$ cat src/rtl/module_data_arbiter.sv
// -----------------------------------------------------------------------------
// module_data_arbiter
//
// Round-robin arbiter that merges NMODULES frontend word streams into a single
// registered output stream (e.g. towards an ethernet fifo). A requester keeps
// its grant for up to BURST beats. It gives the grant up earlier when it stops
// offering data while the output slot is free, or when its enable bit drops.
//
// Ports:
//   clk        - system clock; all logic runs on its rising edge
//   rst_n      - asynchronous active-low reset
//   in_valid   - per-module word available
//   in_ready   - per-module word accepted (only the granted bit can be set)
//   in_data    - packed words; module i occupies [i*LENGTH +: LENGTH]
//   en_mask    - per-module grant enable
//   out_valid  - registered output word valid
//   out_ready  - downstream accepts the output word
//   out_data   - registered output word
//   out_src    - index of the module that sourced out_data
// -----------------------------------------------------------------------------
module module_data_arbiter #(
    parameter int NMODULES = 4,
    parameter int LENGTH   = 128,
    parameter int BURST    = 8,
    localparam int IDXW    = (NMODULES > 1) ? $clog2(NMODULES) : 1
) (
    input  logic                         clk,
    input  logic                         rst_n,
    input  logic [NMODULES-1:0]          in_valid,
    output logic [NMODULES-1:0]          in_ready,
    input  logic [NMODULES*LENGTH-1:0]   in_data,
    input  logic [NMODULES-1:0]          en_mask,
    output logic                         out_valid,
    input  logic                         out_ready,
    output logic [LENGTH-1:0]            out_data,
    output logic [IDXW-1:0]              out_src
);

    typedef enum logic {
        ST_IDLE  = 1'b0,
        ST_GRANT = 1'b1
    } state_t;

    localparam logic [7:0] BURST_LAST = 8'(BURST - 1);

    state_t              state_reg;
    logic [IDXW-1:0]     g_reg;
    logic [IDXW-1:0]     p_reg;
    logic [7:0]          beat_reg;
    logic                out_valid_reg;
    logic [LENGTH-1:0]   out_data_reg;
    logic [IDXW-1:0]     out_src_reg;

    logic [NMODULES-1:0] req;
    logic [LENGTH-1:0]   word [NMODULES];

    logic                slot_free;
    logic                accept_ok;
    logic                hs;
    logic                rel_grant;

    logic                sel_found;
    logic [IDXW-1:0]     sel_idx;
    int                  cand;
    logic [IDXW-1:0]     cand_idx;

    // The output register can take a word when it is empty or being drained.
    assign slot_free = ~out_valid_reg | out_ready;
    assign accept_ok = (state_reg == ST_GRANT) & en_mask[g_reg] & slot_free;
    assign hs        = accept_ok & in_valid[g_reg];

    // A stalled output with data still pending is not treated as idling, so
    // the "valid dropped" release only applies while the slot is free.
    assign rel_grant = (hs & (beat_reg == BURST_LAST))
                     | (~in_valid[g_reg] & slot_free)
                     | ~en_mask[g_reg];

    generate
        for (genvar gi = 0; gi < NMODULES; gi++) begin : g_lane
            assign req[gi]      = in_valid[gi] & en_mask[gi];
            assign word[gi]     = in_data[gi*LENGTH +: LENGTH];
            assign in_ready[gi] = accept_ok & (g_reg == IDXW'(gi));
        end
    endgenerate

    // Round-robin search starting just after the last-served module.
    always_comb begin
        sel_found = 1'b0;
        sel_idx   = '0;
        cand      = 0;
        cand_idx  = '0;
        for (int k = 1; k <= NMODULES; k++) begin
            cand     = (int'(p_reg) + k) % NMODULES;
            cand_idx = IDXW'(cand);
            if (!sel_found && req[cand_idx]) begin
                sel_found = 1'b1;
                sel_idx   = cand_idx;
            end
        end
    end

    always_ff @(posedge clk or negedge rst_n) begin
        if (!rst_n) begin
            state_reg     <= ST_IDLE;
            p_reg         <= IDXW'(NMODULES - 1);
            g_reg         <= '0;
            beat_reg      <= 8'd0;
            out_valid_reg <= 1'b0;
            out_data_reg  <= '0;
            out_src_reg   <= '0;
        end else begin
            case (state_reg)
                ST_IDLE: begin
                    if (sel_found) begin
                        g_reg     <= sel_idx;
                        beat_reg  <= 8'd0;
                        state_reg <= ST_GRANT;
                    end
                end
                ST_GRANT: begin
                    if (hs) begin
                        beat_reg <= beat_reg + 8'd1;
                    end
                    if (rel_grant) begin
                        state_reg <= ST_IDLE;
                        p_reg     <= g_reg;
                    end
                end
                default: state_reg <= ST_IDLE;
            endcase

            // Loading and draining in the same cycle keeps out_valid high,
            // so a continuous stream has no bubbles.
            if (hs) begin
                out_data_reg  <= word[g_reg];
                out_src_reg   <= g_reg;
                out_valid_reg <= 1'b1;
            end else if (out_ready) begin
                out_valid_reg <= 1'b0;
            end
        end
    end

    assign out_valid = out_valid_reg;
    assign out_data  = out_data_reg;
    assign out_src   = out_src_reg;

endmodule

$ cat config.mk
export PLATFORM = asap7
export DESIGN_NAME = module_data_arbiter
export DESIGN_NICKNAME = d
export VERILOG_FILES = /design/src/rtl/module_data_arbiter.sv
export SDC_FILE = /design/constraint.sdc
export NUM_CORES = 1
export LEC_CHECK = 0
export ABC_AREA = 0
export ABC_CLOCK_PERIOD_IN_PS = 262
export BUFFER_PORTS_ARGS = -buffer_cell BUFx4_ASAP7_75t_R
export CORE_ASPECT_RATIO = 0.8
export CORE_MARGIN = 2
export CORE_UTILIZATION = 35
export CORNER = BC
export CTS_BUF_LIST = BUFx8_ASAP7_75t_R
export CTS_CLUSTER_SIZE = 28
export DETAILED_ROUTE_END_ITERATION = 6
export PLACE_DENSITY_LB_ADDON = 0.12
export SYNTH_ARGS = -nofsm -noshare
export SYNTH_HDL_FRONTEND = slang
export SYNTH_SLANG_ARGS = --single-unit
$ cat constraint.sdc
# times in ps, capacitances in fF
create_clock -name clk -period 262 [get_ports clk]
set_clock_uncertainty 10 [all_clocks]
set_input_delay 39.3 -clock clk [delete_from_list [all_inputs] [get_ports clk]]
set_output_delay 39.3 -clock clk [all_outputs]
set_load 2 [all_outputs]
# Word-level counts from Yosys, hierarchy flattened
# Index checks and enable logic that the tools add are counted.
[totals]
ff_bits = 144
inputBits = 523
out_inout_bits = 135
elab_cells = 87
[op_classes]
addsub = 5
order_cmp = 6
n_eq_ne = 6
n_mux = 31
n_bitwise = 21
n_reduce_logical = 11
[ops]
columns = ["cell", "n"]
rows = [
  ["128-bit binary-select mux with 2-bit select", 1],
  ["128-bit two-way mux", 2],
  ["8-bit two-way mux", 2],
  ["8-bit case mux with 2 select lines", 1],
  ["2-bit by 3-bit < comparator with 1-bit output (second input constant)", 5],
  ["1-bit two-way mux", 14],
  ["1-bit AND", 13],
  ["1-bit binary-select mux with 2-bit select", 6],
  ["8-bit by 1-bit adder with 8-bit output (second input constant)", 1],
  ["8-bit by 3-bit == test with 1-bit output (second input constant)", 1],
  ["2-bit two-way mux", 4],
  ["2-bit AND reduction", 3],
  ["2-bit by 1-bit adder with 2-bit output (second input constant)", 2],
  ["2-bit adder (second input constant)", 2],
  ["2-bit == test (second input constant)", 2],
  ["1-bit inverter", 4],
  ["3-bit >= comparator (second input constant)", 1],
  ["1-bit logical AND", 3],
  ["1-bit zero test", 3],
  ["2-bit inverter with 3-bit output", 1],
  ["1-bit bitwise OR", 3],
  ["2-bit by 1-bit == test with 1-bit output (second input constant)", 1],
  ["2-bit zero test", 1],
  ["2-bit by 1-bit != test with 1-bit output (second input constant)", 1],
  ["3 further kinds", 3],
]

# Depth between registers and ports, before layout
# Gate-level depths: netlist of the first run.
[depth]
depth_word = 15
ltp_mapped = 9
ltp_nobuf = 6

# Worst setup path after synthesis of the first run
# Ideal clock, no wire load.
[synth_timing]
path_kind = "register to register"
start = "register g_reg[0]"
end = "register out_data_reg[31], in the netlist out_data[31]"
setup_time_ps = 14.6
arrival_ps = 218.7
required_ps = 237.4
setup_slack_ps = 18.6
stages_incl_launch_ff = 9
path_buffers = 3
synth_period_minus_slack_ps = 243.4
cell_sequence = "DFFASRHQNx1 BUFx3 OA211x2 OR4x1 NOR2x1 BUFx3 BUFx2 OA211x2 AO21x2"
[synth_via]
elab_chain_cells = 5
word_cells_on_any_way = 11
classes_between = "7 x mux; 4 x bitwise"
[synth_lines]
columns = ["item", "line", "source"]
rows = [
  ["start, declared", "47", "logic [IDXW-1:0] g_reg;"],
  ["start signal, assigned", "115", "g_reg <= sel_idx;"],
  ["1-bit binary-select mux with 2-bit select", "69", "assign accept_ok = (state_reg == ST_GRANT) & en_mask[g_reg] & slot_free;"],
  ["1-bit two-way mux (not written as such)", "69", ""],
  ["1-bit AND (2 in a row)", "69", ""],
  ["1-bit AND", "70", "assign hs = accept_ok & in_valid[g_reg];"],
  ["end signal, assigned", "135", "out_data_reg <= word[g_reg];"],
  ["end, declared", "51", "logic [LENGTH-1:0] out_data_reg;"],
]
# Parallel ways exist; a longest one is shown, timed or not. The select of a mux whose other input is x is not followed.
# A chain may end at the register's enable or synchronous reset.

# Worst setup path in the final report of the first run
[layout_timing]
start = "register g_reg[0]"
end = "register out_data_reg[108], in the netlist out_data[108]"
# Same word-level chain as after synthesis.

==> run metrics, run 1 <==
status=finished, violations left; violations in the final reports=negative setup slack; die footprint=650 um2; switching power as a share of total power=0.374; Min Clock Period, post-route=267 ps; xor/xnor share of the synthesized area=0.00199; instance count along the most critical hold path=3; Yosys Warn Count=1; die outline width=28.0 um; combinational group share of total power=0.706; switching pwr=2790 uW; number of nets in the finished design=2663; total instance count after detailed placement=2248; M2 capacity usage during global routing=0.217; grt M3 use=0.216; count of buffers from port buffering=657; data arrival at the endpoint of the critical path=292 ps; height of the die=23.2 um; post-detailed-route DRC marker count=0; Hold Path Sink=out_valid$_DFFE_PN0P_; most used standard cell by instance count after synthesis=AO21x1_ASAP7_75t_R; half-perimeter wire length after placement=5420 um; measured slew at the worst slew-check pin=163 ps; synthesized area per cell=0.116 um2; slack of the worst reg-to-reg path=-5 ps; number of standard cells in the layout, taps in and fillers out=2292; global-route wire length before repair=9450 um; count of antenna diodes in the layout=0; wire length per cell after detailed routing=2.96 um; combinational family with the most area after synthesis=compound AO/OA/AOI/OAI gates; Adder-Cell Fraction of Synth Area=0; area of the core=452 um2; maximum frequency from static timing analysis=3750 MHz; critical setup path kind=reg2reg; cells on worst reg2reg path=8; sequential power share=0.196; Clock Sinks=144; via count of the routed design=16200; CTS tree=done; Max VDD drop=12800 uV; clock network power share=0.098; number of max-cap violations=0; most heavily used metal layer in global routing=M2; deepest level of the CTS H-tree=4; Longest Clk Path Bufs=2; setup violators final=52; top cells by area, synth=DFFASRHQNx1_ASAP7_75t_R 34%, AO21x1_ASAP7_75t_R 21%, AND2x2_ASAP7_75t_R 14%; FF+latch count, synth=144; last weighted congestion value of the routability-driven placer=0.598; final hold violation count=0; instance count of the mapped netlist=1391; via count of the first global-routing pass=15100; proportion of synthesized chip area in sequential cells=0.338; area leader, netlist=DFFASRHQNx1_ASAP7_75t_R; global route overflow=0; path type of the worst min-delay path=in2reg; share of post-route cells with drive strength above 1=0.596; most numerous cell types in the synthesized netlist=390 x AO21x1_ASAP7_75t_R, 263 x AND2x2_ASAP7_75t_R, 144 x DFFASRHQNx1_ASAP7_75t_R; post-placement setup slack=6.19 ps; Critical Path RT=287 ps; Internal Pwr Total=4680 uW; power density over cell area=30800 mW/mm2; Cell variety after synth=32; fin worst setup slack=-5.00 ps; flip-flop cell with the highest count after synthesis=DFFASRHQNx1_ASAP7_75t_R; max FFs per register=128; R2R Path Start=g_reg[0]$_DFFE_PN0P_; fraction of the cycle the final worst path needs=1.02; post-detailed-route via-to-cell ratio=7.09; endpoint type of the worst setup path=flop; total routing usage reported by global routing=0.119; worst-case headroom to the max-slew limit=0.491; number of clock buffers inserted by TritonCTS=17; maximum number of pins on one net before global-route repair=134; Pre-antenna DRT Iters=4; I/O pin cnt=658; peak fanout along the critical path=49; share of the synthesized area in compound gates (AO/OA/AOI/OAI)=0.323; summed negative setup slack over all endpoints=-102 ps; synthesized area=161 um2; global-route track usage on M4=0.0718; area growth from synthesis to layout=50.2%; Min-Delay Startpoint=out_ready; starting density of the core=0.357; count of pins over their slew limit=0; Post-DRT Antenna Nets=0; simple logic cell fraction of the synthesized area=0.240; setup repair after global routing missed its margin=true; post-synthesis async set-or-reset flop share=1.00; total wire length after detailed routing=6790 um; overall power of the completed layout=7470 uW; destination of the worst register-to-register timing path=out_data[108]$_DFFE_PN0P_; clock latency on the worst-skew pair=50 ps; First DRT Iteration DRCs=405; clock tree root buffer cell=BUFx8_ASAP7_75t_R; clock slew seen by the registers of the worst setup and hold paths=13 ps; area share of the largest cell type after synthesis=0.338; static power due to leakage=0.157 uW; Startpoint Class=flop; count of standard-cell rows=70
[repair_timing]
action,4_1_cts,5_1_grt
gates cloned,0,5
resized for setup,11,43
setup buffers,1,7
hold endpoints to repair,39,2
endpoints found under the setup margin,4,113
pin swaps,0,23
hold buffers,1,1
[metrics by stage]
| step | hold WS [ps] | area [um2] | utilization |
|---|---|---|---|
| 2_1_floorplan | 3.51 | 168 | - |
| 3_3_place_gp | 37.6 | 234 | 0.517 |
| 3_5_place_dp | 37.5 | 234 | 0.517 |
| 4_1_cts | 0.523 | 239 | 0.529 |
| 5_1_grt | 3.12 | 242 | 0.536 |
| 6_report | 6.58 | 242 | 0.536 |
[critical path, cell delays in order (launching register included)]
cell and delay [ps]:
DFFASRHQNx1_ASAP7_75t_R 50, BUFx3_ASAP7_75t_R 22, NAND2x1_ASAP7_75t_R 7, OA211x2_ASAP7_75t_R 26
OR4x2_ASAP7_75t_R 39, NOR2x2_ASAP7_75t_R 15, BUFx10_ASAP7_75t_R 23, OA211x2_ASAP7_75t_R 27
AO21x1_ASAP7_75t_R 12
[final cells by class]
| type | count | area [um2] |
|---|---|---|
| flip-flops and latches | 144 | 54.6 |
| repair buffers | 704 | 73.9 |
| tie cells | 144 | 6.30 |
| clock inverters | 9 | 0.685 |
| fillers | 2605 | 210 |
| inverters | 144 | 6.40 |
| well taps | 140 | 4.08 |
| multi-input cells | 985 | 92.6 |
| clock buffers | 22 | 3.85 |
[cells by family (layout without fill, tap and decap cells)]
| logic type | count (synthesis) | count (layout) |
|---|---|---|
| compound gates | 543 | 543 |
| simple gates | 440 | 440 |
| buf+inv | 261 | 879 |
| flops | 144 | 144 |
| xor+xnor | 2 | 2 |
| other cells | 1 | 144 |
[routing by layer]
metal  part of all wire  wire length [um]
M2                 0.31              2100
M3                 0.42              2850
M4                 0.13               872
M5                 0.14               962
M6                    0                 0
M7                    0                 0
[power groups by stage]
stage | clock [uW] | combinational, uW | sequential (uW)
6_report | 731 | 5270 | 1460
5_1_grt | 764 | 5500 | 1480
4_1_cts | 739 | 5110 | 1460
3_5_place_dp | 0 | 5070 | 1490
3_3_place_gp | 0 | 5050 | 1490
2_1_floorplan | 0 | 3770 | 1470
[cell usage in the layout, fill, tap and decap left out, types with 4 or more instances in the layout]
cell type and n:
AND3x1_ASAP7_75t_R 10, AND2x4_ASAP7_75t_R 19, OA211x2_ASAP7_75t_R 132, AND2x2_ASAP7_75t_R 244, BUFx6f_ASAP7_75t_R 19, OR3x1_ASAP7_75t_R 6
OA21x2_ASAP7_75t_R 7, AND4x1_ASAP7_75t_R 8, AO21x2_ASAP7_75t_R 4, INVx1_ASAP7_75t_R 142, DFFASRHQNx1_ASAP7_75t_R 144, TIEHIx1_ASAP7_75t_R 144
NAND2x1_ASAP7_75t_R 11, BUFx4_ASAP7_75t_R 658, INVx3_ASAP7_75t_R 4, BUFx3_ASAP7_75t_R 14, OR2x2_ASAP7_75t_R 131, BUFx12f_ASAP7_75t_R 6
BUFx8_ASAP7_75t_R 23, AO21x1_ASAP7_75t_R 390
[how the worst max path moves through the flow]
stage	from	endpoint	slack, ps	cells past startpoint
detailed placement	g_reg[0]$_DFFE_PN0P_	out_data[58]$_DFFE_PN0P_	6	8
finish	g_reg[0]$_DFFE_PN0P_	out_data[108]$_DFFE_PN0P_	-5	8
CTS	g_reg[1]$_DFFE_PN0P_	in_ready[1]	2	4
global route	g_reg[0]$_DFFE_PN0P_	out_data[3]$_DFFE_PN0P_	-7	9
floorplan	g_reg[0]$_DFFE_PN0P_	out_data[31]$_DFFE_PN0P_	19	8
global placement	g_reg[1]$_DFFE_PN0P_	out_data[108]$_DFFE_PN0P_	8	6
Power figures use the tool's default switching activity.
==> run 2: changes to the inputs <==
ABC_CLOCK_PERIOD_IN_PS = 210   (was 262)
clock period = 210 ps   (was 262 ps; I/O delays follow)
==> run metrics, run 2 (synthesis results as in run 1) <==
die footprint=650 um2 (unchanged); Clock Sinks=144 (unchanged); total wire length after detailed routing=7030 um (was 6790 um); maximum frequency from static timing analysis=3930 MHz (was 3750 MHz); overall power of the completed layout=10000 uW (was 7470 uW); Post-DRT Antenna Nets=0 (unchanged); static power due to leakage=0.171 uW (was 0.157 uW); die outline width=28.0 um (unchanged); First DRT Iteration DRCs=380 (was 405); Internal Pwr Total=6330 uW (was 4680 uW); Min Clock Period, post-route=254 ps (was 267 ps); data arrival at the endpoint of the critical path=279 ps (was 292 ps); final hold violation count=0 (unchanged); measured slew at the worst slew-check pin=103 ps (was 163 ps); Hold Worst Slack=14.7 ps (was 6.58 ps); clock slew seen by the registers of the worst setup and hold paths=13 ps (about the same); share of post-route cells with drive strength above 1=0.614 (was 0.596); count of pins over their slew limit=0 (unchanged); worst-case headroom to the max-slew limit=0.677 (was 0.491); clock network power share=0.081 (was 0.098); setup violators final=145 (was 52); post-detailed-route via-to-cell ratio=7.09 (about the same); post-detailed-route DRC marker count=0 (unchanged); peak fanout along the critical path=7 (was 49); I/O pin cnt=658 (unchanged); total routing usage reported by global routing=0.122 (was 0.119); power density over cell area=39400 mW/mm2 (was 30800 mW/mm2); global route overflow=0 (unchanged); number of clock buffers inserted by TritonCTS=17 (unchanged); deepest level of the CTS H-tree=4 (unchanged); Critical Path RT=234 ps (was 287 ps); via count of the routed design=17000 (was 16200); via count of the first global-routing pass=15700 (was 15100); Pre-antenna DRT Iters=4 (unchanged); wire length per cell after detailed routing=2.94 um (was 2.96 um); Longest Clk Path Bufs=2 (unchanged); number of nets in the finished design=2767 (was 2663); number of max-cap violations=0 (unchanged); maximum number of pins on one net before global-route repair=51 (was 134); post-placement setup slack=-40.2 ps (was 6.19 ps); max FFs per register=128 (unchanged); starting density of the core=0.357 (unchanged); half-perimeter wire length after placement=5510 um (was 5420 um); most common cell after layout, fill and taps aside=BUFx4_ASAP7_75t_R (unchanged); area growth from synthesis to layout=58.0% (was 50.2%); switching power as a share of total power=0.370 (was 0.374); clock tree root buffer cell=BUFx8_ASAP7_75t_R (unchanged); switching pwr=3710 uW (was 2790 uW); core occupancy in the finished layout=0.564 (was 0.536); critical setup path kind=reg2reg (unchanged); global-route wire length before repair=9690 um (was 9450 um); setup repair after global routing missed its margin=true (unchanged); violations in the final reports=negative setup slack (unchanged); count of buffers from port buffering=657 (unchanged); height of the die=23.2 um (unchanged); area of the core=452 um2 (unchanged); clock latency on the worst-skew pair=49 ps (was 50 ps); number of standard cells in the layout, taps in and fillers out=2393 (was 2292); total instance count after detailed placement=2307 (was 2248); fraction of the cycle the final worst path needs=1.21 (was 1.02); Startpoint Class=flop (unchanged); last weighted congestion value of the routability-driven placer=0.610 (was 0.598); status=finished, violations left (unchanged); sequential power share=0.181 (was 0.196); endpoint type of the worst setup path=flop (unchanged); combinational group share of total power=0.738 (was 0.706); count of standard-cell rows=70 (unchanged); top library cells by usage in the layout, fill and taps aside=653 x BUFx4_ASAP7_75t_R, 390 x AO21x1_ASAP7_75t_R, 256 x AND2x2_ASAP7_75t_R (was 658 x BUFx4_ASAP7_75t_R, 390 x AO21x1_ASAP7_75t_R, 244 x AND2x2_ASAP7_75t_R); CTS tree=done (unchanged); path type of the worst min-delay path=in2async (was in2reg); Max VDD drop=10200 uV (was 12800 uV); count of antenna diodes in the layout=0 (unchanged); fin worst setup slack=-44.2 ps (was -5.00 ps)
run 2: changes by cell type in the layout (fill, tap and decap cells not counted), moves of 5 or more:
cell and change:
AND2x2_ASAP7_75t_R +12, AND2x4_ASAP7_75t_R -12, BUFx12f_ASAP7_75t_R +18, BUFx3_ASAP7_75t_R +58, BUFx4_ASAP7_75t_R -5, BUFx4f_ASAP7_75t_R +7, BUFx6f_ASAP7_75t_R +22
run 2: worst paths after layout:
path	from	endpoint	slack [ps]	cells after the start
setup / recovery	g_reg[1]$_DFFE_PN0P_	out_data[108]$_DFFE_PN0P_	-44	9
hold / removal	rst_n	p_reg[1]$_DFFE_PN1P_	15	4
setup reg to reg	g_reg[1]$_DFFE_PN0P_	out_data[108]$_DFFE_PN0P_	-44	9
hold reg to reg	out_data[58]$_DFFE_PN0P_	out_data[58]$_DFFE_PN0P_	38	2
max in group asynchronous	rst_n	out_data[90]$_DFFE_PN0P_	123	5
min in group clk	in_data[162]	out_data[34]$_DFFE_PN0P_	20	4
run 2: timing repair:
| action | 4_1_cts | 5_1_grt |
|---|---|---|
| setup buffers | 19 | 13 |
| pin swaps | 24 | 44 |
| gates resized for setup | 75 | 53 |
| endpoints found under the setup margin | 146 | 146 |
| cloned | 12 | 13 |
| hold buffers | 4 | 0 |
| endpoints found under the hold margin | 20 | 0 |
run 2: metal layers:
layer	GRT usage	part of all wire	routed length (um)
M7	0	0	0
M6	0	0	0
M5	0.0864	0.13	889
M4	0.0657	0.13	901
M3	0.224	0.42	2980
M2	0.231	0.32	2260
run 2: power groups by stage:
stage / registers (uW) / logic [uW] / clock network, uW
finish: 1820 / 7410 / 811
global route: 1840 / 7700 / 853
CTS: 1820 / 7110 / 820
detailed placement: 1850 / 6630 / 0
global placement: 1850 / 6600 / 0
floorplan: 1840 / 4730 / 0
run 2: critical path, stage by stage (launching register included):
cell	delay, ps
DFFASRHQNx1_ASAP7_75t_R	47
BUFx3_ASAP7_75t_R	19
INVx4_ASAP7_75t_R	4
OA211x2_ASAP7_75t_R	27
OR4x1_ASAP7_75t_R	34
NOR2x2_ASAP7_75t_R	21
BUFx12f_ASAP7_75t_R	19
BUFx12f_ASAP7_75t_R	17
OA211x2_ASAP7_75t_R	20
AO21x1_ASAP7_75t_R	12
run 2: cell type report:
| type | count | area [um2] |
|---|---|---|
| well taps | 140 | 4.08 |
| clock inverters | 11 | 0.875 |
| inverters | 144 | 6.42 |
| flip-flops and latches | 144 | 54.6 |
| fillers | 2625 | 197 |
| tie cells | 144 | 6.30 |
| multi-input cells | 985 | 92.0 |
| clock buffers | 17 | 2.97 |
| repair buffers | 808 | 87.8 |
run 2: metrics by stage:
stage / setup TNS (ps) / area [um2]
after detailed placement: -4659 / 240
final: -5617 / 255
after global placement: -4260 / 240
after global routing: -5951 / 255
after floorplan: -3891 / 168
after CTS: -4622 / 250
==> run 3: changes to the inputs <==
PLACE_DENSITY_LB_ADDON = 0.15   (was 0.12)
==> run metrics, run 3 (synthesis results as in run 1) <==
status=finished, violations left (unchanged); violations in the final reports=negative setup slack (unchanged); maximum number of pins on one net before global-route repair=58 (was 51); number of nets in the finished design=2715 (was 2767); critical setup path kind=reg2reg (unchanged); total wire length after detailed routing=6800 um (was 7030 um); final hold violation count=0 (unchanged); most common cell after layout, fill and taps aside=BUFx4_ASAP7_75t_R (unchanged); Post-DRT Antenna Nets=0 (unchanged); First DRT Iteration DRCs=390 (was 380); maximum frequency from static timing analysis=3850 MHz (was 3930 MHz); setup violators final=144 (was 145); Clock Sinks=144 (unchanged); clock latency on the worst-skew pair=50 ps (was 49 ps); Pre-antenna DRT Iters=4 (unchanged); setup repair after global routing missed its margin=true (unchanged); global route overflow=0 (unchanged); endpoint type of the worst setup path=flop (unchanged); total routing usage reported by global routing=0.119 (was 0.122); die footprint=650 um2 (unchanged); CTS tree=done (unchanged); max FFs per register=128 (unchanged); top library cells by usage in the layout, fill and taps aside=653 x BUFx4_ASAP7_75t_R, 390 x AO21x1_ASAP7_75t_R, 248 x AND2x2_ASAP7_75t_R (was 653 x BUFx4_ASAP7_75t_R, 390 x AO21x1_ASAP7_75t_R, 256 x AND2x2_ASAP7_75t_R); Startpoint Class=flop (unchanged); die outline width=28.0 um (unchanged); Min Clock Period, post-route=260 ps (was 254 ps); share of post-route cells with drive strength above 1=0.606 (was 0.614); post-placement setup slack=-39.1 ps (was -40.2 ps); power density over cell area=38800 mW/mm2 (was 39400 mW/mm2); number of clock buffers inserted by TritonCTS=17 (unchanged); deepest level of the CTS H-tree=4 (unchanged); data arrival at the endpoint of the critical path=294 ps (was 279 ps); clock tree root buffer cell=BUFx8_ASAP7_75t_R (unchanged); Critical Path RT=244 ps (was 234 ps); measured slew at the worst slew-check pin=153 ps (was 103 ps); fraction of the cycle the final worst path needs=1.24 (was 1.21); last weighted congestion value of the routability-driven placer=0.600 (was 0.610); half-perimeter wire length after placement=5400 um (was 5510 um); count of standard-cell rows=70 (unchanged); summed negative setup slack over all endpoints=-5466 ps (was -5617 ps); count of antenna diodes in the layout=0 (unchanged); Longest Clk Path Bufs=2 (unchanged); count of buffers from port buffering=657 (unchanged); path type of the worst min-delay path=in2async (unchanged); clock slew seen by the registers of the worst setup and hold paths=13 ps (about the same); area growth from synthesis to layout=54.7% (was 58.0%); peak fanout along the critical path=43 (was 7); fin worst setup slack=-49.5 ps (was -44.2 ps); cells on worst reg2reg path=9 (unchanged); post-detailed-route via-to-cell ratio=7.08 (was 7.09); Max VDD drop=12500 uV (was 10200 uV); I/O pin cnt=658 (unchanged); wire length per cell after detailed routing=2.90 um (was 2.94 um); count of pins over their slew limit=0 (unchanged); starting density of the core=0.357 (unchanged); number of filler instances in the final layout=2594 (was 2625); global-route wire length before repair=9490 um (was 9690 um); via count of the routed design=16600 (was 17000); number of max-cap violations=0 (unchanged); static power due to leakage=0.165 uW (was 0.171 uW); via count of the first global-routing pass=15300 (was 15700); height of the die=23.2 um (unchanged); post-detailed-route DRC marker count=0 (unchanged); area of the core=452 um2 (unchanged); worst-case headroom to the max-slew limit=0.522 (was 0.677)
[run 3: path summary, 6_finish.rpt]
check / slack [ps] / startpoint / end
worst max register to register: -50 / g_reg[0]$_DFFE_PN0P_ / out_data[104]$_DFFE_PN0P_
worst min-delay path: 3 / rst_n / out_data[42]$_DFFE_PN0P_
min in group clk: 12 / out_ready / out_valid$_DFFE_PN0P_
worst min register to register: 38 / out_data[38]$_DFFE_PN0P_ / out_data[38]$_DFFE_PN0P_
max in group asynchronous: 130 / rst_n / out_data[52]$_DFFE_PN0P_
worst max-delay path: -50 / g_reg[0]$_DFFE_PN0P_ / out_data[104]$_DFFE_PN0P_
[run 3: layout make-up]
type	count	area, um2	share of cell area
clock buffers	20	3.50	0.0140
clock inverters	10	0.758	0.00304
inverters	144	6.42	0.0257
multi-input cells	985	92.5	0.370
flip-flops and latches	144	54.6	0.219
well taps	140	4.08	0.0164
tie cells	144	6.30	0.0252
repair buffers	756	81.5	0.327
[run 3: what timing repair did]
item	4_1_cts	5_1_grt
gates resized for setup	35	47
endpoints found under the setup margin	146	146
hold endpoints to repair	31	0
cloned	5	7
hold buffers	3	0
pin swaps	14	48
setup buffers	11	2
[run 3: per-layer routing]
layer / global-route usage / routed length (um)
M6: 0 / 0
M5: 0.0847 / 868
M2: 0.233 / 2200
M4: 0.0658 / 877
M7: 0.00113 / 7
M3: 0.211 / 2850
[run 3: worst max-delay path: stages (launching register included)]
cell and delay (ps):
DFFASRHQNx1_ASAP7_75t_R 43, BUFx3_ASAP7_75t_R 20, BUFx6f_ASAP7_75t_R 15, BUFx4f_ASAP7_75t_R 17
BUFx6f_ASAP7_75t_R 19, AND2x4_ASAP7_75t_R 29, AO21x1_ASAP7_75t_R 18, OR2x2_ASAP7_75t_R 17
OA211x2_ASAP7_75t_R 27, AO21x1_ASAP7_75t_R 16
[run 3: per-stage QoR]
stage / cell area (um2) / hold slack, ps / instances / total power [uW] / util
global placement: 238 / 37.6 / 2287 / 8360 / 0.527
detailed placement: 238 / 37.5 / 2287 / 8390 / 0.527
floorplan: 168 / -4.29 / 1534 / 6570 / -
CTS: 246 / 0.488 / 2336 / 9500 / 0.545
global route: 250 / 1.58 / 2343 / 10000 / 0.552
finish: 250 / 2.57 / 2343 / 9670 / 0.552
[run 3: power by group]
part	switching (uW)	internal [uW]
clock	416	452
combinational	3040	3950
sequential	150	1670
